### src/rtl/matrix_mult_engine.sv
`default_nettype none
// ============================================================================
// Module      : matrix_mult_engine
// Description : Sequential C = A x B engine with one MAC, row-major C writes.
// Revision    : 1.0 - initial release
// ============================================================================
module matrix_mult_engine #(
  parameter int AROW         = 2,
  parameter int ACOL         = 2,
  parameter int BCOL         = 2,
  parameter int A_DATA_WIDTH = 8,
  parameter int B_DATA_WIDTH = 8,
  parameter int SIGNED       = 0,
  localparam int C_DATA_WIDTH = A_DATA_WIDTH + B_DATA_WIDTH + clogb2(ACOL),
  localparam int A_AW = (clogb2(AROW*ACOL) > 1) ? clogb2(AROW*ACOL) : 1,
  localparam int B_AW = (clogb2(ACOL*BCOL) > 1) ? clogb2(ACOL*BCOL) : 1,
  localparam int C_AW = (clogb2(AROW*BCOL) > 1) ? clogb2(AROW*BCOL) : 1
) (
  input  logic                    Clock,
  input  logic                    Reset,
  input  logic                    Start,
  output logic                    Busy,
  output logic                    Done,
  output logic                    A_re,
  output logic [A_AW-1:0]         A_addr,
  input  logic [A_DATA_WIDTH-1:0] A_data,
  output logic                    B_re,
  output logic [B_AW-1:0]         B_addr,
  input  logic [B_DATA_WIDTH-1:0] B_data,
  output logic                    C_we,
  output logic [C_AW-1:0]         C_addr,
  output logic [C_DATA_WIDTH-1:0] C_data
);

  function automatic int clogb2(input int v);
    int r;
    r = 0;
    while ((1 << r) < v) r = r + 1;
    return r;
  endfunction

  localparam int c_PW = A_DATA_WIDTH + B_DATA_WIDTH;
  localparam int c_IW = (clogb2(AROW) > 1) ? clogb2(AROW) : 1;
  localparam int c_JW = (clogb2(BCOL) > 1) ? clogb2(BCOL) : 1;
  localparam int c_KW = (clogb2(ACOL) > 1) ? clogb2(ACOL) : 1;
  localparam logic [c_IW-1:0] c_ILAST = c_IW'(AROW - 1);
  localparam logic [c_JW-1:0] c_JLAST = c_JW'(BCOL - 1);
  localparam logic [c_KW-1:0] c_KLAST = c_KW'(ACOL - 1);

  typedef enum logic [2:0] {
    S_IDLE  = 3'd0,
    S_FETCH = 3'd1,
    S_DRAIN = 3'd2,
    S_WRITE = 3'd3,
    S_DONE  = 3'd4
  } state_t;

  state_t            r_state, w_state_nxt;
  logic [c_IW-1:0]   r_i, w_i;
  logic [c_JW-1:0]   r_j, w_j;
  logic [c_KW-1:0]   r_k, w_k;
  logic              r_busy, w_busy;
  logic              r_done, w_done;
  logic              r_rd, w_rd;
  logic              r_we, w_we;
  logic [A_AW-1:0]   r_aaddr, w_aaddr;
  logic [B_AW-1:0]   r_baddr, w_baddr;
  logic [C_AW-1:0]   r_caddr, w_caddr;

  function automatic logic [A_AW-1:0] f_aaddr(input logic [c_IW-1:0] i, input logic [c_KW-1:0] k);
    return A_AW'(int'(i) * ACOL + int'(k));
  endfunction

  function automatic logic [B_AW-1:0] f_baddr(input logic [c_KW-1:0] k, input logic [c_JW-1:0] j);
    return B_AW'(int'(k) * BCOL + int'(j));
  endfunction

  function automatic logic [C_AW-1:0] f_caddr(input logic [c_IW-1:0] i, input logic [c_JW-1:0] j);
    return C_AW'(int'(i) * BCOL + int'(j));
  endfunction

  always_ff @(posedge Clock or posedge Reset) begin
    if (Reset) begin
      r_state <= S_IDLE;
      r_i     <= '0;
      r_j     <= '0;
      r_k     <= '0;
      r_busy  <= 1'b0;
      r_done  <= 1'b0;
      r_rd    <= 1'b0;
      r_we    <= 1'b0;
      r_aaddr <= '0;
      r_baddr <= '0;
      r_caddr <= '0;
    end else begin
      r_state <= w_state_nxt;
      r_i     <= w_i;
      r_j     <= w_j;
      r_k     <= w_k;
      r_busy  <= w_busy;
      r_done  <= w_done;
      r_rd    <= w_rd;
      r_we    <= w_we;
      r_aaddr <= w_aaddr;
      r_baddr <= w_baddr;
      r_caddr <= w_caddr;
    end
  end

  // Registered outputs are computed from the state being entered.
  always_comb begin
    w_state_nxt = r_state;
    w_i         = r_i;
    w_j         = r_j;
    w_k         = r_k;
    w_busy      = r_busy;
    w_done      = 1'b0;
    w_rd        = 1'b0;
    w_we        = 1'b0;
    w_aaddr     = r_aaddr;
    w_baddr     = r_baddr;
    w_caddr     = r_caddr;
    case (r_state)
      S_IDLE: begin
        if (Start) begin
          w_state_nxt = S_FETCH;
          w_i         = '0;
          w_j         = '0;
          w_k         = '0;
          w_busy      = 1'b1;
          w_rd        = 1'b1;
        end
      end
      S_FETCH: begin
        if (r_k == c_KLAST) begin
          w_state_nxt = S_DRAIN;
        end else begin
          w_k  = r_k + c_KW'(1);
          w_rd = 1'b1;
        end
      end
      S_DRAIN: begin
        w_state_nxt = S_WRITE;
        w_we        = 1'b1;
      end
      S_WRITE: begin
        w_state_nxt = S_FETCH;
        w_k         = '0;
        w_rd        = 1'b1;
        if (r_j != c_JLAST) begin
          w_j = r_j + c_JW'(1);
        end else if (r_i != c_ILAST) begin
          w_j = '0;
          w_i = r_i + c_IW'(1);
        end else begin
          w_state_nxt = S_DONE;
          w_busy      = 1'b0;
          w_done      = 1'b1;
          w_rd        = 1'b0;
        end
      end
      S_DONE: begin
        w_state_nxt = S_IDLE;
      end
      default: begin
        w_state_nxt = S_IDLE;
      end
    endcase
    if (w_rd) begin
      w_aaddr = f_aaddr(w_i, w_k);
      w_baddr = f_baddr(w_k, w_j);
    end
    if (w_we) begin
      w_caddr = f_caddr(r_i, r_j);
    end
  end

  logic [c_PW-1:0]         w_prod;
  logic [C_DATA_WIDTH-1:0] w_prod_ext;
  logic [C_DATA_WIDTH-1:0] w_acc_nxt;
  logic                    r_vld;
  logic                    r_first;
  logic [C_DATA_WIDTH-1:0] r_acc;
  logic [C_DATA_WIDTH-1:0] r_cdata;

  // Low c_PW bits of a product of extended operands equal the exact product.
  generate
    if (SIGNED != 0) begin : g_signed
      logic [c_PW-1:0] w_a_ext;
      logic [c_PW-1:0] w_b_ext;
      assign w_a_ext    = {{B_DATA_WIDTH{A_data[A_DATA_WIDTH-1]}}, A_data};
      assign w_b_ext    = {{A_DATA_WIDTH{B_data[B_DATA_WIDTH-1]}}, B_data};
      assign w_prod     = w_a_ext * w_b_ext;
      assign w_prod_ext = C_DATA_WIDTH'($signed(w_prod));
    end else begin : g_unsigned
      assign w_prod     = c_PW'(A_data) * c_PW'(B_data);
      assign w_prod_ext = C_DATA_WIDTH'(w_prod);
    end
  endgenerate

  assign w_acc_nxt = r_first ? w_prod_ext : (r_acc + w_prod_ext);

  always_ff @(posedge Clock or posedge Reset) begin
    if (Reset) begin
      r_vld   <= 1'b0;
      r_first <= 1'b0;
      r_acc   <= '0;
      r_cdata <= '0;
    end else begin
      r_vld   <= r_rd;
      r_first <= r_rd && (r_k == '0);
      if (r_vld) begin
        r_acc <= w_acc_nxt;
      end
      if (r_state == S_DRAIN) begin
        r_cdata <= w_acc_nxt;
      end
    end
  end

  assign Busy   = r_busy;
  assign Done   = r_done;
  assign A_re   = r_rd;
  assign B_re   = r_rd;
  assign C_we   = r_we;
  assign A_addr = r_aaddr;
  assign B_addr = r_baddr;
  assign C_addr = r_caddr;
  assign C_data = r_cdata;

endmodule
`default_nettype wire

### config.mk
export PLATFORM = asap7
export DESIGN_NAME = matrix_mult_engine
export DESIGN_NICKNAME = d
export VERILOG_FILES = /design/src/rtl/matrix_mult_engine.sv
export SDC_FILE = /design/constraint.sdc
export NUM_CORES = 1
export LEC_CHECK = 0
export ABC_CLOCK_PERIOD_IN_PS = 2440
export BUFFER_PORTS_ARGS = -buffer_cell BUFx3_ASAP7_75t_R
export CAP_MARGIN = 10
export CELL_PAD_IN_SITES_DETAIL_PLACEMENT = 1
export CELL_PAD_IN_SITES_GLOBAL_PLACEMENT = 2
export CORE_UTILIZATION = 40
export CORNER = WC
export DETAILED_ROUTE_END_ITERATION = 6
export PLACE_DENSITY_LB_ADDON = 0.1
export SETUP_SLACK_MARGIN = 5.0
export SKIP_CTS_REPAIR_TIMING = 1
export SLEW_MARGIN = 40
export SYNTH_ARGS = -nofsm -noshare
export SYNTH_HDL_FRONTEND = slang
export SYNTH_SLANG_ARGS = --single-unit
### constraint.sdc
# times in ps, capacitances in fF
create_clock -name Clock -period 2440 [get_ports Clock]
set_input_delay 488 -clock Clock [delete_from_list [all_inputs] [get_ports Clock]]
set_output_delay 488 -clock Clock [all_outputs]
set_load 1 [all_outputs]
### asap7_excerpts/config.mk
# From asap7/config.mk (excerpt)
# A value set with ?= is a default, which the design's own settings replace.
export DONT_USE_CELLS          = *x1p*_ASAP7* *xp*_ASAP7*
export DONT_USE_CELLS          += SDF* ICG*
export MIN_ROUTING_LAYER       ?= M2
export MIN_CLK_ROUTING_LAYER   ?= M4
export MAX_ROUTING_LAYER       ?= M7
### asap7_excerpts/tech.lef
# From asap7/lef/asap7_tech_1x_201209.lef (excerpt)
LAYER M2
  TYPE ROUTING ;
  DIRECTION HORIZONTAL ;
  WIDTH 0.018 ;
  PITCH 0.045 0.036 ;
END M2
LAYER M3
  TYPE ROUTING ;
  DIRECTION VERTICAL ;
  PITCH 0.036 ;
  WIDTH 0.018 ;
END M3
LAYER M4
  TYPE ROUTING ;
  DIRECTION HORIZONTAL ;
  PITCH 0.048 ;
  WIDTH 0.024 ;
END M4
LAYER M5
  TYPE ROUTING ;
  DIRECTION VERTICAL ;
  PITCH 0.048 ;
  WIDTH 0.024 ;
END M5
LAYER M6
  TYPE ROUTING ;
  DIRECTION HORIZONTAL ;
  PITCH 0.064 ;
  WIDTH 0.032 ;
END M6
LAYER M7
  TYPE ROUTING ;
  DIRECTION VERTICAL ;
  PITCH 0.064 ;
  WIDTH 0.032 ;
  TYPE ROUTING ;
  DIRECTION VERTICAL ;
END M7
# From asap7/lef/asap7sc7p5t_28_R_1x_220121a.lef (excerpt)
SITE asap7sc7p5t
  CLASS CORE ;
  SIZE 0.054 BY 0.270 ;
END asap7sc7p5t
### asap7_excerpts/setRC.tcl
# From asap7/setRC.tcl (excerpt)
# Resistance in kohm and capacitance in fF, per um of wire. Final timing uses extracted values instead.
set_layer_rc -layer M2 -resistance 4.62311E-02 -capacitance 1.84542E-01
set_layer_rc -layer M3 -resistance 3.63251E-02 -capacitance 1.53955E-01
set_layer_rc -layer M4 -resistance 2.03083E-02 -capacitance 1.89434E-01
set_layer_rc -layer M5 -resistance 1.93005E-02 -capacitance 1.71593E-01
set_layer_rc -layer M6 -resistance 1.18619E-02 -capacitance 1.76146E-01
set_layer_rc -layer M7 -resistance 1.25311E-02 -capacitance 1.47030E-01
set_wire_rc -signal -resistance 3.23151E-02 -capacitance 1.73323E-01
set_wire_rc -clock -resistance 5.13971E-02 -capacitance 1.44549E-01
### asap7_excerpts/cells.lib
/* Parts of the Liberty data used for synthesis and timing (excerpt, values as in the source). It
   holds, for a selection of cell families, the type with the most total area after synthesis of the
   first run. Some cells of the worst setup path after layout of the first run are included. Delay
   tables are given for some arcs of that path. The other tables are samples, cut to their first
   index points. Units and nominal conditions, the same in each file, are given once. Everything
   else is left out. */
/* asap7/lib/NLDM/asap7sc7p5t_INVBUF_RVT_SS_nldm_220122.lib.gz */
library (asap7sc7p5t_INVBUF_RVT_SS_nldm_211120) {
  delay_model : table_lookup;
  capacitive_load_unit (1,ff);
  leakage_power_unit : "1pW";
  time_unit : "1ps";
  voltage_unit : "1V";
  input_threshold_pct_fall : 50;
  input_threshold_pct_rise : 50;
  nom_temperature : 100;
  nom_voltage : 0.63;
  output_threshold_pct_fall : 50;
  output_threshold_pct_rise : 50;
  slew_lower_threshold_pct_fall : 10;
  slew_lower_threshold_pct_rise : 10;
  slew_upper_threshold_pct_fall : 90;
  slew_upper_threshold_pct_rise : 90;
  operating_conditions (PVT_0P63V_100C) {
    process : 1;
    temperature : 100;
    voltage : 0.63;
  }
  lu_table_template (delay_template_7x7_x1) {
    variable_1 : input_net_transition;
    variable_2 : total_output_net_capacitance;
  }
  cell (BUFx3_ASAP7_75t_R) {
    area : 0.08748;
    pin (Y) {
      direction : output;
      function : "A";
      timing () {
        related_pin : "A";
        timing_sense : positive_unate;
        timing_type : combinational;
        cell_fall (delay_template_7x7_x1) {
          index_1 ("5, 10, 20, 40, 80, 160, 320");
          index_2 ("1.44, 2.88, 5.76, 11.52, 23.04, 46.08, 92.16");
          values ( \
            "24.8193, 28.1881, 33.8516, 43.8214, 62.7618, 100.097, 174.548", \
            "26.432, 29.8185, 35.4588, 45.4512, 64.3912, 101.754, 176.216", \
            "30.0864, 33.4763, 39.1304, 49.1311, 68.0859, 105.434, 179.877", \
            "37.0392, 40.4033, 46.0787, 56.0753, 74.8951, 112.239, 186.67", \
            "47.6339, 51.3206, 57.2445, 67.4644, 86.3942, 123.388, 197.774", \
            "61.529, 65.5229, 72.0153, 82.5057, 101.724, 138.992, 212.794", \
            "79.2514, 83.8899, 91.0093, 102.165, 121.673, 158.937, 233.361" \
          );
        }
      }
    }
    pin (A) {
      direction : input;
      capacitance : 0.587707;
    }
  }
  cell (INVx1_ASAP7_75t_R) {
    area : 0.04374;
    pin (Y) {
      direction : output;
      function : "!A";
      timing () {
        related_pin : "A";
        timing_sense : negative_unate;
        timing_type : combinational;
        cell_fall (delay_template_7x7_x1) {
          index_1 ("5, 10, 20, 40, 80, 160, 320");
          index_2 ("0.72, 1.44, 2.88, 5.76, 11.52, 23.04, 46.08");
          values ( \
            "8.10077, 11.6397, 18.61, 32.5206, 60.4052, 116.053, 227.272", \
            "10.0385, 13.475, 20.5114, 34.4091, 62.2385, 117.783, 229.035", \
            "13.3213, 17.2632, 24.2587, 38.2193, 66.037, 121.527, 232.688", \
            "17.9629, 23.5335, 31.9242, 45.8725, 73.6283, 129.002, 240.03", \
            "24.2246, 32.2549, 44.0278, 61.344, 89.3587, 144.255, 254.776", \
            "32.7812, 43.8698, 60.0924, 84.6722, 119.795, 176.055, 286.655", \
            "43.8774, 59.4999, 82.2933, 116.631, 166.354, 236.966, 349.355" \
          );
        }
      }
    }
    pin (A) {
      direction : input;
      capacitance : 0.578766;
    }
  }
}
/* asap7/lib/NLDM/asap7sc7p5t_SEQ_RVT_SS_nldm_220123.lib */
library (asap7sc7p5t_SEQ_RVT_SS_nldm_220123) {
  power_lut_template (passive_power_template_7x1) {
    variable_1 : input_transition_time;
  }
  cell (DFFASRHQNx1_ASAP7_75t_R) {
    area : 0.37908;
    leakage_power () {
      value : 4004.39;
    }
    pin (QN) {
      direction : output;
      function : "IQN";
    }
    pin (CLK) {
      direction : input;
      capacitance : 0.433982;
      internal_power () {
        when : "(!D * !RESETN * !SETN * !QN)";
        rise_power (passive_power_template_7x1) {
          index_1 ("5, 10, 20");
          values ( \
            "0.212268, 0.210696, 0.208206" \
          );
        }
      }
    }
    pin (D) {
      direction : input;
      capacitance : 0.527811;
    }
    pin (RESETN) {
      direction : input;
      capacitance : 0.704025;
    }
    pin (SETN) {
      direction : input;
      capacitance : 1.02641;
    }
    ff (IQN,IQNN) {
      clear : "!SETN";
      clocked_on : "CLK";
      next_state : "!D";
      preset : "!RESETN";
    }
  }
}
/* asap7/lib/NLDM/asap7sc7p5t_SIMPLE_RVT_SS_nldm_211120.lib.gz */
library (asap7sc7p5t_SIMPLE_RVT_SS_nldm_211120) {
  cell (AND2x2_ASAP7_75t_R) {
    area : 0.08748;
    leakage_power () {
      value : 2258.46;
    }
    pin (Y) {
      direction : output;
      function : "(A * B)";
    }
    pin (A) {
      direction : input;
      capacitance : 0.447496;
    }
    pin (B) {
      direction : input;
      capacitance : 0.490388;
    }
  }
  cell (FAx1_ASAP7_75t_R) {
    area : 0.20412;
    leakage_power () {
      value : 2874.07;
    }
    pin (CON) {
      direction : output;
      function : "(!A * !B) + (!A * !CI) + (!B * !CI)";
    }
    pin (SN) {
      direction : output;
      function : "(A * B * !CI) + (A * !B * CI) + (!A * B * CI) + (!A * !B * !CI)";
    }
    pin (A) {
      direction : input;
      capacitance : 1.68142;
    }
    pin (B) {
      direction : input;
      capacitance : 1.83977;
    }
    pin (CI) {
      direction : input;
      capacitance : 1.3961;
    }
  }
}
# After elaboration in Yosys (flattened, before gate mapping)
# Index checks and enable logic that the tools add are counted.
[op_classes] n_addsub=7 n_mul=1 eq_ne=7 mux=29 bitwise_logic=1 n_reduce_logical=5
[ops] operator="two-way mux 1 bit" n=18
[ops] operator="adder 17 x 16 -> 17 bit" n=1
[ops] operator="two-way mux 17 bit" n=1
[ops] operator="multiplier 8 x 8 -> 16 bit" n=1
[ops] operator="two-way mux 3 bit" n=4
[ops] operator="one-hot mux 3 bit (4 select lines)" n=1
[ops] operator="inequality test 2 bit, second input constant" n=4
[ops] operator="adder 2 x 1 -> 2 bit" n=3
[ops] operator="equality test 3 x 2 -> 1 bit, second input constant" n=2
[ops] operator="one-hot mux 1 bit (2 select lines)" n=3
[ops] operator="one-hot mux 1 bit (3 select lines)" n=2
[ops] operator="AND reduction 4 bit" n=1
[ops] operator="adder 1 bit, second input constant" n=3
[ops] operator="equality test 3 x 1 -> 1 bit, second input constant" n=1
[ops] operator="logical NOT 3 bit" n=1
[ops] operator="AND reduction 2 bit" n=1
[ops] operator="nonzero test 2 bit" n=1
[ops] operator="logical AND 1 bit" n=1
[ops] operator="NOT 1 bit" n=1
[totals] ff_bits=52 inputBits=19 out_inout_bits=28 wordCells=65

# Depth between registers and ports, before layout
# Gate-level depths: netlist of the first run.
[depth] word_depth=5 ltp_mapped=25 depth_no_buf=23

# Worst setup path after synthesis of the first run
# No wires, ideal clock.
[synth_timing] path_type="input port to flip-flop" start="input port A_data[0]" end="register r_cdata[12], in the netlist C_data[12]" setup_ps=34.2 arrival_time_ps=1721.9 required_ps=2405.8 path_slack_ps=683.9 stages=24 n_path_buf=2 cell_sequence="BUFx2 > AND2x2 > FAx1 > INVx1 > FAx1 > XOR2x2 > FAx1 > INVx1 > FAx1 > BUFx2 > INVx1 > FAx1 > FAx1 > INVx1 > FAx1 > INVx1 > AO21x1 > AO22x1 > AO32x1 > OAI22x1 > XNOR2x2 > AND2x2 > XNOR2x2 > OA21x2"
[synth_between] elab_chain_cells=3
[synth_rtl] element="from (decl)" line_no="26" text="input logic [A_DATA_WIDTH-1:0] A_data,"
[synth_rtl] element="multiplier 8 x 8 -> 16 bit (*)" line_no="196" text="assign w_prod = c_PW'(A_data) * c_PW'(B_data);"
[synth_rtl] element="adder 17 x 16 -> 17 bit" line_no="201" text="assign w_acc_nxt = r_first ? w_prod_ext : (r_acc + w_prod_ext);"
[synth_rtl] element="two-way mux 17 bit (*)" line_no="201"
[synth_rtl] element="to (signal assigned)" line_no="216" text="r_cdata <= w_acc_nxt;"
[synth_rtl] element="to (decl)" line_no="184" text="logic [C_DATA_WIDTH-1:0] r_cdata;"
# Mark *: on every way between the ends. The rest lies on a longest branch, timed or not.
# A chain may end at the register's enable or synchronous reset.

# Worst setup path after layout of the first run
[layout_timing] start="input port A_data[0]" end="register r_acc[12]"
[layout_between] elab_chain_cells=3
[layout_rtl] element="multiplier 8 x 8 -> 16 bit (*)" line_no="196"
[layout_rtl] element="adder 17 x 16 -> 17 bit" line_no="201"
[layout_rtl] element="two-way mux 17 bit (*)" line_no="201"
[layout_rtl] element="to (signal assigned)" line_no="213" text="r_acc <= w_acc_nxt;"
[layout_rtl] element="to (decl)" line_no="183" text="logic [C_DATA_WIDTH-1:0] r_acc;"
# Marked as above.

# The excerpt's cells in the synthesized netlist of the first run
[synth_cell_usage] lib_cell="DFFASRHQNx1" n=51 area_um2=19.333
[synth_cell_usage] lib_cell="FAx1" n=41 area_um2=8.369
[synth_cell_usage] lib_cell="AND2x2" n=82 area_um2=7.173
[synth_cell_usage] lib_cell="INVx1" n=113 area_um2=4.943
[synth_cell_usage] lib_cell="BUFx3" n=3 area_um2=0.262
[synth_cell_usage] lib_cell="other types (37)" n=409 area_um2=46.146
[synth_cell_usage] lib_cell="total" n=699 area_um2=86.226

# Worst setup path after layout of the first run, arc by arc
# Extracted parasitics: loads include the wires, and delays are computed at the effective capacitance, not at the whole load.
[layout_launch] path_type="input port to flip-flop" input_arrival_ps=488.0
[layout_path_arcs] lib_cell="BUFx3" arc="A -> Y" edge_in_out="fall -> fall" input_wire_delay_ps=0.0 in_slew_ps=0.1 load_fF=6.70 cell_delay_ps=33.5
[layout_path_arcs] lib_cell="AND2x2" arc="B -> Y" edge_in_out="fall -> fall" input_wire_delay_ps=1.0 in_slew_ps=30.8 load_fF=1.89 cell_delay_ps=39.0
[layout_path_arcs] lib_cell="FAx1" arc="B -> CON" edge_in_out="fall -> rise" input_wire_delay_ps=0.1 in_slew_ps=17.9 load_fF=0.65 cell_delay_ps=33.7
[layout_path_arcs] lib_cell="INVx1" arc="A -> Y" edge_in_out="rise -> fall" input_wire_delay_ps=0.0 in_slew_ps=52.1 load_fF=1.89 cell_delay_ps=29.0
[layout_path_arcs] lib_cell="FAx1" arc="B -> SN" edge_in_out="fall -> fall" input_wire_delay_ps=0.1 in_slew_ps=31.9 load_fF=2.01 cell_delay_ps=103.8
[layout_path_arcs] lib_cell="XOR2x2" arc="A -> Y" edge_in_out="fall -> fall" input_wire_delay_ps=0.2 in_slew_ps=100.5 load_fF=1.88 cell_delay_ps=67.6
[layout_path_arcs] lib_cell="FAx1" arc="B -> CON" edge_in_out="fall -> rise" input_wire_delay_ps=0.1 in_slew_ps=23.3 load_fF=5.04 cell_delay_ps=92.1
[layout_path_arcs] lib_cell="FAx1" arc="CON -> SN" edge_in_out="rise -> fall" input_wire_delay_ps=0.0 in_slew_ps=173.8 load_fF=0.64 cell_delay_ps=42.2
[layout_path_arcs] lib_cell="INVx1" arc="A -> Y" edge_in_out="fall -> rise" input_wire_delay_ps=0.0 in_slew_ps=53.1 load_fF=1.88 cell_delay_ps=33.2
[layout_path_arcs] lib_cell="FAx1" arc="B -> CON" edge_in_out="rise -> fall" input_wire_delay_ps=0.1 in_slew_ps=40.9 load_fF=1.73 cell_delay_ps=43.5
[layout_path_arcs] lib_cell="BUFx2" arc="A -> Y" edge_in_out="fall -> fall" input_wire_delay_ps=0.1 in_slew_ps=53.1 load_fF=2.35 cell_delay_ps=46.5
[layout_path_arcs] lib_cell="INVx1" arc="A -> Y" edge_in_out="fall -> rise" input_wire_delay_ps=0.2 in_slew_ps=20.6 load_fF=1.50 cell_delay_ps=20.6
[layout_path_arcs] lib_cell="FAx1" arc="CI -> SN" edge_in_out="rise -> fall" input_wire_delay_ps=0.1 in_slew_ps=27.1 load_fF=2.96 cell_delay_ps=129.9
[layout_path_arcs] lib_cell="FAx1" arc="B -> CON" edge_in_out="fall -> rise" input_wire_delay_ps=0.2 in_slew_ps=143.4 load_fF=0.63 cell_delay_ps=62.5
[layout_path_arcs] lib_cell="INVx1" arc="A -> Y" edge_in_out="rise -> fall" input_wire_delay_ps=0.0 in_slew_ps=81.8 load_fF=2.60 cell_delay_ps=42.0
[layout_path_arcs] lib_cell="FAx1" arc="CI -> CON" edge_in_out="fall -> rise" input_wire_delay_ps=0.2 in_slew_ps=45.9 load_fF=3.22 cell_delay_ps=72.5
[layout_path_arcs] lib_cell="INVx1" arc="A -> Y" edge_in_out="rise -> fall" input_wire_delay_ps=0.2 in_slew_ps=123.9 load_fF=3.22 cell_delay_ps=55.3
[layout_path_arcs] lib_cell="AO21x1" arc="B -> Y" edge_in_out="fall -> fall" input_wire_delay_ps=0.2 in_slew_ps=62.0 load_fF=0.51 cell_delay_ps=41.9
[layout_path_arcs] lib_cell="AO22x1" arc="B1 -> Y" edge_in_out="fall -> fall" input_wire_delay_ps=0.0 in_slew_ps=14.2 load_fF=2.59 cell_delay_ps=51.5
[layout_path_arcs] lib_cell="AO32x1" arc="A2 -> Y" edge_in_out="fall -> fall" input_wire_delay_ps=0.2 in_slew_ps=37.3 load_fF=1.10 cell_delay_ps=52.7
[layout_path_arcs] lib_cell="OAI22x1" arc="B2 -> Y" edge_in_out="fall -> rise" input_wire_delay_ps=0.1 in_slew_ps=23.4 load_fF=3.36 cell_delay_ps=40.0
[layout_path_arcs] lib_cell="XNOR2x2" arc="B -> Y" edge_in_out="rise -> fall" input_wire_delay_ps=0.3 in_slew_ps=72.7 load_fF=0.54 cell_delay_ps=64.2
[layout_path_arcs] lib_cell="AND2x2" arc="B -> Y" edge_in_out="fall -> fall" input_wire_delay_ps=0.0 in_slew_ps=16.8 load_fF=0.81 cell_delay_ps=30.5
[layout_path_arcs] lib_cell="XNOR2x2" arc="B -> Y" edge_in_out="fall -> rise" input_wire_delay_ps=0.1 in_slew_ps=16.4 load_fF=1.26 cell_delay_ps=45.0
[layout_path_arcs] lib_cell="OA21x2" arc="A2 -> Y" edge_in_out="rise -> rise" input_wire_delay_ps=0.1 in_slew_ps=18.2 load_fF=0.57 cell_delay_ps=30.4
[layout_path_end] arrival_time_ps=1794.9 required_ps=2501.1 path_slack_ps=706.2

==> impl_metrics.py, run 1 <==
metrics = {
    "status": {
        "status": "complete, no violations",
    },
    "synthesis": {
        "yosysUniqueCellTypes": 42,
        "synth_compound_area_share_pct": 22.3,
        "syn_avg_cell_area_um2": 0.123,
        "synthTopCellsByCount": "INVx1, AND2x2, DFFASRHQNx1, FAx1, XNOR2x2",
        "netlist.area_leader.share_pct": 22.4,
        "yosysSeqAreaShare_pct": 22.4,
        "synth.largest_area_cell": "DFFASRHQNx1",
        "async_flop_share_pct": 100,
        "synth_adder_area_share_pct": 11.5,
        "synth_xor_area_share_pct": 9.94,
        "netlist_instances": 699,
        "ys_ff_latch": 51,
        "synth_area_leaders": "DFFASRHQNx1, FAx1, AND2x2",
        "synth_area_um2": 86.2,
        "synth-simple-area-share_pct": 25.0,
        "synth.most_common_cell": "INVx1",
        "synth_comb_area_leader": "simple AND/OR/NAND/NOR gates",
        "ys.flop_type": "DFFASRHQNx1",
        "yosysWarnings": 1,
    },
    "grt": {
        "overflow": 0,
        "grt_pass1_vias": 5922,
        "grt_max_degree": 35,
        "track_usage_pct": 7.50,
        "grt_pass1_wl_um": 2810,
    },
    "cts": {
        "root_buffer": "BUFx4",
        "cts_sinks": 51,
        "cts_buffers": 5,
        "clock_latency_ps": 89,
        "cts_tree": "done",
        "clk_pin_slew_ps": 46,
        "cts-htree-levels": 2,
        "cts.path.max_buffers": 2,
    },
    "floorplanning": {
        "die_h_um": 16.7,
        "fp.dieArea_um2": 278,
        "core_area_um2": 213,
        "io_pins": 47,
        "start_util_pct": 40.4,
        "fp.dieW_um": 16.7,
        "num_rows": 54,
    },
    "placed_design": {
        "place_area_um2": 95.3,
        "hpwl_um": 1410,
        "portBuffers": 46,
        "routabilityCongestion": 0.541,
        "dp.cells": 896,
    },
    "pwr": {
        "powerDensity_mw_per_mm2": 2790,
        "p_int_uw": 150,
        "p_clk_share_pct": 4.3,
        "worst_ir_drop_vdd_v": 0.000825,
        "combPwrFrac_pct": 79.5,
        "p_leak_uw": 0.912,
        "seqPwrFrac_pct": 16.2,
        "switchingPower_uw": 118,
        "switching_share_pct": 43.9,
    },
    "routing": {
        "avgRoutedWirePerCell_um": 1.83,
        "route.m3.wl_um": 858,
        "drt_iter0_drc": 112,
        "drc": 0,
        "final_antenna_net_count": 0,
        "dr_wl_m4_um": 87,
        "vias": 5987,
        "dr.pass1.iters": 4,
        "routed_wl_um": 1660,
        "m2Wirelength_um": 689,
        "viasPerCell": 6.61,
    },
    "timing": {
        "finalClockSkew_ps": 8.13,
        "slew_headroom_pct": 45.6,
        "tns_ps": 0,
        "tightest_slew_ps": 174,
        "finalHoldViolCount": 0,
        "fmax_mhz": 577,
        "finalCritPeriodShare_pct": 71.1,
        "fin_crit_ps": 1734,
        "maxSlewViolCount": 0,
        "rsz0062_at_grt": "false",
        "setup_violations": 0,
    },
    "worst_setup_path": {
        "path_class": "in -> reg",
        "path_max_fanout": 10,
        "worstSetupStartpointType": "primary input",
        "required_ps": 2501,
        "crit_arrival_ps": 1795,
        "crit_path_end_kind": "register",
    },
    "layout": {
        "design_area_um2": 96.6,
        "drive_gt1_share_pct": 38.6,
        "nets": 857,
        "syn2layout_area_growth_pct": 12.0,
        "diodes": 0,
        "fill_cells": 1436,
        "final_util_pct": 45.3,
        "final-seq-area_um2": 19.3,
        "multi_input_area_um2": 59.2,
        "stdcell_count": 906,
    },
    "run": {
        "maxCapViolCount": 0,
    },
    "worst_hold_path": {
        "worst_hold_path_type": "reg -> reg",
    },
}
area by class of cell:
class	instances	share of cell area (%)
clock buffers	6	0.740
clock inverters	2	0.438
repair buffers	76	6.75
well taps	108	3.26
tie cells	51	2.31
inverters	113	5.15
flip-flops and latches	51	20.0
multi-input cells	499	61.3
critical path: stages:
cell and delay (ps):
BUFx3 34, AND2x2 39, FAx1 34, INVx1 29, FAx1 104, XOR2x2 68
FAx1 134, INVx1 33, FAx1 43, BUFx2 47, INVx1 21, FAx1 130
FAx1 62, INVx1 42, FAx1 72, INVx1 55, AO21x1 42, AO22x1 52
AO32x1 53, OAI22x1 40, XNOR2x2 64, AND2x2 30, XNOR2x2 45, OA21x2 30
flip-flops by register name, summed over array words and instances, names as in the netlist:
signal   count
C_data      17
B_addr       1
r_acc       17
Busy         1
r_vld        1
C_addr       2
r_j          1
Done         1
A_addr       2
r_first      1
A_re         1
r_state      3
r_k          1
C_we         1
r_i          1
worst paths after layout:
check / depth (start not counted) / startpoint / to / slack [ps]
max in group asynchronous: 5 / Reset / r_acc[0] / 1804
worst max-delay path: 24 / A_data[0] / r_acc[12] / 706
worst min-delay path: 1 / A_re / r_vld / 81
worst max register to register: 20 / r_acc[0] / r_acc[12] / 1441
worst min register to register: 1 / A_re / r_vld / 81
min in group asynchronous: 2 / Reset / C_we / 426
layer usage:
layer / share of wire [%] / vias to the layer above / global-route usage, %
M7: 0 / - / 0
M6: 0 / 0 / 0
M5: 1.4 / 0 / 1.40
M4: 5.2 / 17 / 1.49
M3: 52 / 171 / 16.1
M2: 42 / 3454 / 17.3
M1: - / 2345 / -
kinds of logic after synthesis:
kind of cell,Yosys count
compound gates,156
fa+ha+maj,53
other cells,1
flops,51
xor+xnor,53
buf+inv,148
simple gates,237
stage by stage:
stage / total power [uW] / hold WS [ps] / setup slack, ps
floorplan: 229 / 79.3 / 684
global placement: 251 / 78.7 / 608
detailed placement: 259 / 83.4 / 580
CTS: 271 / 83.3 / 680
global route: 283 / 85.2 / 642
finish: 269 / 81.3 / 706
layout by cell type, fill, tap and decap left out, drive strengths merged, types with 17 or more instances in the layout:
master,n
TIEHI,51
NAND2,38
DFFASRHQN,51
XNOR2,44
AND3,32
OR2,18
AND2,82
FA,41
NOR2,27
AO21,36
BUF,82
OA21,33
OR3,17
INV,114
power groups by stage:
stage / Sequential (uW) / Combinational, uW / Clock [uW]
3_3_place_gp: 43.9 / 207 / 0
5_1_grt: 44.4 / 226 / 12.6
2_1_floorplan: 41.5 / 188 / 0
4_1_cts: 43.6 / 215 / 11.9
6_report: 43.5 / 214 / 11.7
3_5_place_dp: 44.2 / 215 / 0
No activity file was read; power rests on OpenSTA's default activity.
==> run 2: changes to the inputs <==
ABC_AREA = 1   (was default)
ABC_CLOCK_PERIOD_IN_PS = 1695   (was 2440)
clock period = 1695 ps   (was 2440 ps; I/O delays follow)
==> run 2 against run 1 <==
  * Setup slack worse by 490 ps
  * Cell area decreased by 2.7%
  * Core utilization increased by 0.10 points
  * Hold slack improved by 1.2 ps
  * Highest routed layer unchanged
  * Routed wire length shrank 10%
  * Die area decreased by 1.8%
  * Synthesized area decreased by 2.0%
  * Non-clock buffer count down 11
  * Via count down 7.7%
  * Synthesized cell count grew 2.6%
==> impl_metrics.py, run 2 <==
metrics = {
    "timing": {
        "fin_crit_ps": 1475,
        "maxSlewViolCount": 0,
        "tightest_slew_ps": 173,
        "fmax_mhz": 678,
        "finalCritPeriodShare_pct": 87.0,
        "slew_headroom_pct": 46.0,
        "finalClockSkew_ps": 7.01,
        "rsz0062_at_grt": "false",
        "finalHoldViolCount": 0,
        "tns_ps": 0,
        "setup_violations": 0,
    },
    "pwr": {
        "combPwrFrac_pct": 78.6,
        "switchingPower_uw": 168,
        "p_leak_uw": 0.877,
        "p_int_uw": 169,
        "powerDensity_mw_per_mm2": 3600,
        "seqPwrFrac_pct": 16.9,
        "switching_share_pct": 49.8,
        "worst_ir_drop_vdd_v": 0.00101,
        "p_clk_share_pct": 4.5,
    },
    "placed_design": {
        "portBuffers": 46,
        "hpwl_um": 1290,
        "place_area_um2": 92.4,
        "routabilityCongestion": 0.540,
    },
    "synthesis": {
        "netlist_instances": 717,
        "ys_ff_latch": 51,
        "async_flop_share_pct": 100,
        "syn_avg_cell_area_um2": 0.118,
        "synth.most_common_cell": "INVx1",
        "synth_area_um2": 84.5,
        "ys.flop_type": "DFFASRHQNx1",
        "synth_area_leaders": "DFFASRHQNx1, FAx1, AOI21x1",
        "synth.largest_area_cell": "DFFASRHQNx1",
        "yosysWarnings": 1,
        "synthTopCellsByCount": "INVx1, NOR2x1, AND2x2, AOI21x1, DFFASRHQNx1",
        "yosysUniqueCellTypes": 30,
        "yosysSeqAreaShare_pct": 22.9,
        "netlist.area_leader.share_pct": 22.9,
    },
    "layout": {
        "drive_gt1_share_pct": 25.0,
        "nets": 870,
        "syn2layout_area_growth_pct": 11.2,
        "design_area_um2": 94.0,
        "most-common-layout-cells": "INVx1, NOR2x1, AND2x2",
        "final_common_cell": "INVx1",
        "diodes": 0,
    },
    "floorplanning": {
        "core_area_um2": 207,
        "die_h_um": 16.5,
        "start_util_pct": 40.8,
        "num_rows": 53,
        "fp.dieW_um": 16.5,
        "io_pins": 47,
        "fp.dieArea_um2": 273,
    },
    "routing": {
        "routed_wl_um": 1490,
        "avgRoutedWirePerCell_um": 1.62,
        "final_antenna_net_count": 0,
        "vias": 5525,
        "drc": 0,
        "dr.pass1.iters": 3,
        "drt_iter0_drc": 63,
        "viasPerCell": 6.03,
    },
    "cts": {
        "cts-htree-levels": 2,
        "cts_sinks": 51,
        "clk_pin_slew_ps": 49,
        "cts.path.max_buffers": 2,
        "root_buffer": "BUFx4",
        "cts_buffers": 5,
        "cts_tree": "done",
        "clock_latency_ps": 88,
    },
    "worst_setup_path": {
        "crit_path_end_kind": "register",
        "path_max_fanout": 8,
        "path_class": "in -> reg",
        "worstSetupStartpointType": "primary input",
        "crit_arrival_ps": 1531,
        "required_ps": 1751,
    },
    "grt": {
        "grt_pass1_vias": 5628,
        "grt_pass1_wl_um": 2630,
        "track_usage_pct": 6.94,
        "grt_max_degree": 33,
        "overflow": 0,
    },
    "status": {
        "status": "complete, no violations",
    },
    "worst_hold_path": {
        "worst_hold_path_type": "reg -> reg",
    },
    "run": {
        "maxCapViolCount": 0,
    },
}
-- run 2: cell families after synthesis --
kind of cell / count (synthesis) / share of synthesized area (%)
flip-flops: 51 / 22.9
AO/OA/AOI/OAI: 170 / 22.0
AND/OR/NAND/NOR: 237 / 26.6
buffers and inverters: 174 / 10.4
other: 1 / 0.0518
XOR/XNOR: 43 / 8.22
adder cells (fa/ha/maj): 41 / 9.91
-- run 2: cell type report --
cell class	instances	area (um^2)
tap	106	3.09
fill	1487	113
clock inverter	3	0.481
inverter	145	6.37
clock buffer	5	0.510
timing repair buffer	65	5.63
tie	51	2.23
multi-input combinational	491	56.3
sequential	51	19.3
-- run 2: power by group through the flow --
stage	sequential [uW]	combinational, uW	clock, uW
global placement	57.9	259	0
CTS	57.2	267	15.7
floorplan	56.8	232	0
detailed placement	58.0	266	0
finish	57.1	266	15.1
global route	58.0	282	16.6
-- run 2: path summary, 6_finish.rpt --
path / depth (start not counted) / to / slack (ps) / from
setup / recovery: 24 / r_acc[14] / 220 / A_data[1]
hold / removal: 1 / Busy / 82 / Busy
setup reg to reg: 21 / r_acc[14] / 832 / r_acc[0]
hold reg to reg: 1 / Busy / 82 / Busy
max in group asynchronous: 3 / A_addr[0] / 1271 / Reset
min in group asynchronous: 2 / C_data[13] / 272 / Reset
-- run 2: critical path, stage by stage --
cell and delay (ps):
BUFx3 32, AND2x2 36, XOR2x2 51, AO32x1 47, FAx1 65, INVx1 26
FAx1 56, INVx1 29, FAx1 159, BUFx2 57, INVx1 23, FAx1 133
FAx1 100, INVx1 40, FAx1 48, INVx1 28, NOR3x1 33, OAI21x1 26
OAI21x1 39, NAND3x2 25, AOI21x1 30, XOR2x2 46, AO21x1 39, AOI21x1 19
-- run 2: through the flow --
stage          hold WS [ps]  utilization, %  setup WS (ps)  total power [uW]  instances
2_1_floorplan          79.7               -            189               289        767
3_3_place_gp           83.8            44.3            131               317        895
6_report               82.5            45.4            220               338        917
4_1_cts                83.1            45.1            207               339        911
5_1_grt                85.0            45.4            156               357        917
3_5_place_dp           83.8            44.6            108               324        903
-- run 2: routing by layer --
| metal | wire [um] | vias up | part of all wire (%) | global-route usage [%] |
|---|---|---|---|---|
| M5 | 20 | 0 | 1.3 | 1.10 |
| M4 | 57 | 21 | 3.8 | 1.06 |
| M1 | - | 2234 | - | - |
| M2 | 658 | 3146 | 44 | 17.2 |
| M6 | 0 | 0 | 0 | 0 |
| M3 | 749 | 124 | 50 | 14.2 |
| M7 | 0 | - | 0 | 0 |
==> run 3: changes to the inputs <==
--- a/config.mk
+++ b/config.mk
@@ -8,5 +8,5 @@
 export ABC_AREA = 1
 export ABC_CLOCK_PERIOD_IN_PS = 1695
-export BUFFER_PORTS_ARGS = -buffer_cell BUFx3_ASAP7_75t_R
+export BUFFER_PORTS_ARGS = -buffer_cell BUFx2_ASAP7_75t_R
 export CAP_MARGIN = 10
 export CELL_PAD_IN_SITES_DETAIL_PLACEMENT = 1
==> constraint.sdc (replaced) <==
# times in ps, capacitances in fF
create_clock -name Clock -period 1695 [get_ports Clock]
set_input_delay 84.75 -clock Clock [delete_from_list [all_inputs] [get_ports Clock]]
set_output_delay 84.75 -clock Clock [all_outputs]
set_load 1 [all_outputs]
==> run 3 against run 2 <==
  * Clock-buffer cell count did not move
  * Register-to-register slack improved by 9 ps
  * Global-route usage hardly changed
  * Highest routed layer unchanged
==> impl_metrics.py, run 3 (same netlist as run 2, synthesis figures left out) <==
metrics = {
    "status": {
        "status": "complete, no violations",
    },
    "routing": {
        "route.m3.wl_um": 745,
        "final_antenna_net_count": 0,
        "routed_wl_um": 1490,
        "viasPerCell": 6.03,
        "avgRoutedWirePerCell_um": 1.61,
        "dr_wl_m4_um": 54,
        "drt_iter0_drc": 122,
        "dr.pass1.iters": 3,
        "vias": 5567,
        "m2Wirelength_um": 667,
        "drc": 0,
    },
    "placed_design": {
        "place_area_um2": 91.8,
        "dp.cells": 905,
        "portBuffers": 46,
        "hpwl_um": 1280,
        "routabilityCongestion": 0.540,
    },
    "cts": {
        "clk_pin_slew_ps": 50,
        "cts.path.max_buffers": 2,
        "cts_tree": "done",
        "cts_buffers": 5,
        "cts_sinks": 51,
        "root_buffer": "BUFx4",
        "cts-htree-levels": 2,
        "clock_latency_ps": 88,
    },
    "worst_setup_path": {
        "required_ps": 1752,
        "path_max_fanout": 8,
        "path_class": "in -> reg",
        "critPathSlowestCell": "FAx1",
        "worstPathCellList": "BUFx2 > AND2x2 > XOR2x2 > AO32x1 > FAx1 > INVx1 > FAx1 > INVx1 > FAx1 > BUFx2 > INVx1 > FAx1 > FAx1 > INVx1 > FAx1 > INVx1 > NOR3x1 > OAI21x1 > OAI21x1 > NAND3x2 > AOI21x1 > XOR2x2 > AO21x1 > AOI21x1",
        "crit_arrival_ps": 1275,
        "crit_path_end_kind": "register",
        "worstSetupStartpointType": "primary input",
        "cpPeakStageDelay_ps": 157,
        "cpMostUsedCell": "FAx1",
        "r2r_slack_ps": 841,
    },
    "timing": {
        "finalCritPeriodShare_pct": 71.8,
        "maxSlewViolCount": 0,
        "tns_ps": 0,
        "setup_violations": 0,
        "fmax_mhz": 821,
        "tightest_slew_ps": 167,
        "finalHoldViolCount": 0,
        "rsz0062_at_grt": "false",
        "finalClockSkew_ps": 7.21,
        "fin_crit_ps": 1218,
        "slew_headroom_pct": 47.9,
    },
    "layout": {
        "syn2layout_area_growth_pct": 11.2,
        "final_common_cell": "INVx1",
        "nets": 876,
        "most-common-layout-cells": "INVx1, NOR2x1, AND2x2",
        "drive_gt1_share_pct": 25.6,
        "stdcell_count": 923,
        "diodes": 0,
        "design_area_um2": 93.9,
        "final_util_pct": 45.3,
    },
    "pwr": {
        "total_power_uw": 338,
        "worst_ir_drop_vdd_v": 0.00105,
        "powerDensity_mw_per_mm2": 3590,
        "p_leak_uw": 0.861,
    },
    "floorplanning": {
        "fp.dieW_um": 16.5,
        "core_area_um2": 207,
        "start_util_pct": 40.8,
        "io_pins": 47,
        "fp.dieArea_um2": 273,
        "num_rows": 53,
        "die_h_um": 16.5,
    },
    "worst_hold_path": {
        "worst_hold_path_type": "in -> async",
    },
    "grt": {
        "grt_pass1_wl_um": 2600,
        "grt_pass1_vias": 5670,
        "grt_max_degree": 33,
        "overflow": 0,
        "track_usage_pct": 6.89,
    },
    "run": {
        "maxCapViolCount": 0,
    },
}
==> run 3: final cells by class <==
cell class / count / area [um^2]
Clock buffer: 5 / 0.510
Clock inverter: 3 / 0.554
Fill cell: 1455 / 113
Inverter: 145 / 6.37
Multi-Input combinational cell: 491 / 56.3
Sequential cell: 51 / 19.3
Tap cell: 106 / 3.09
Tie cell: 51 / 2.23
Timing Repair Buffer: 71 / 5.51
==> run 3: layer usage <==
layer | global-route usage [%] | up-vias | share of wire, %
M7 | 0 | - | 0
M6 | 0 | 0 | 0
M5 | 1.11 | 0 | 1.2
M4 | 0.946 | 22 | 3.6
M3 | 14.3 | 146 | 50
M2 | 17.0 | 3154 | 45
M1 | - | 2245 | -
==> run 3: per-stage QoR <==
| stage | setup slack (ps) | hold slack, ps |
|---|---|---|
| final | 477 | 19.2 |
| after global routing | 394 | 20.0 |
| after CTS | 457 | 18.7 |
| after detailed placement | 357 | 86.9 |
| after global placement | 374 | 83.7 |
| after floorplan | 443 | 79.7 |
==> run 3: critical path, delay by kind of cell <==
family	cells	cell delay, ps
fa+ha+maj	6	554
simple gates	3	97
buf+inv	7	242
xor+xnor	2	96
compound gates	6	198
==> run 3: where the power goes <==
part	leakage [uW]	internal, uW	switching (uW)
Combinational	0.726	114	150
Sequential	0.121	48.5	8.56
Clock	0.0142	5.34	10.6
==> run 3: path summary, 6_finish.rpt <==
check | from | to | cells past startpoint
hold reg to reg | Busy | Busy | 1
min in group Clock | Start | Busy | 4
setup reg to reg | r_acc[0] | r_acc[14] | 21
hold / removal | Reset | C_data[15] | 2
setup / recovery | A_data[1] | r_acc[14] | 24
max in group asynchronous | Reset | r_acc[1] | 3
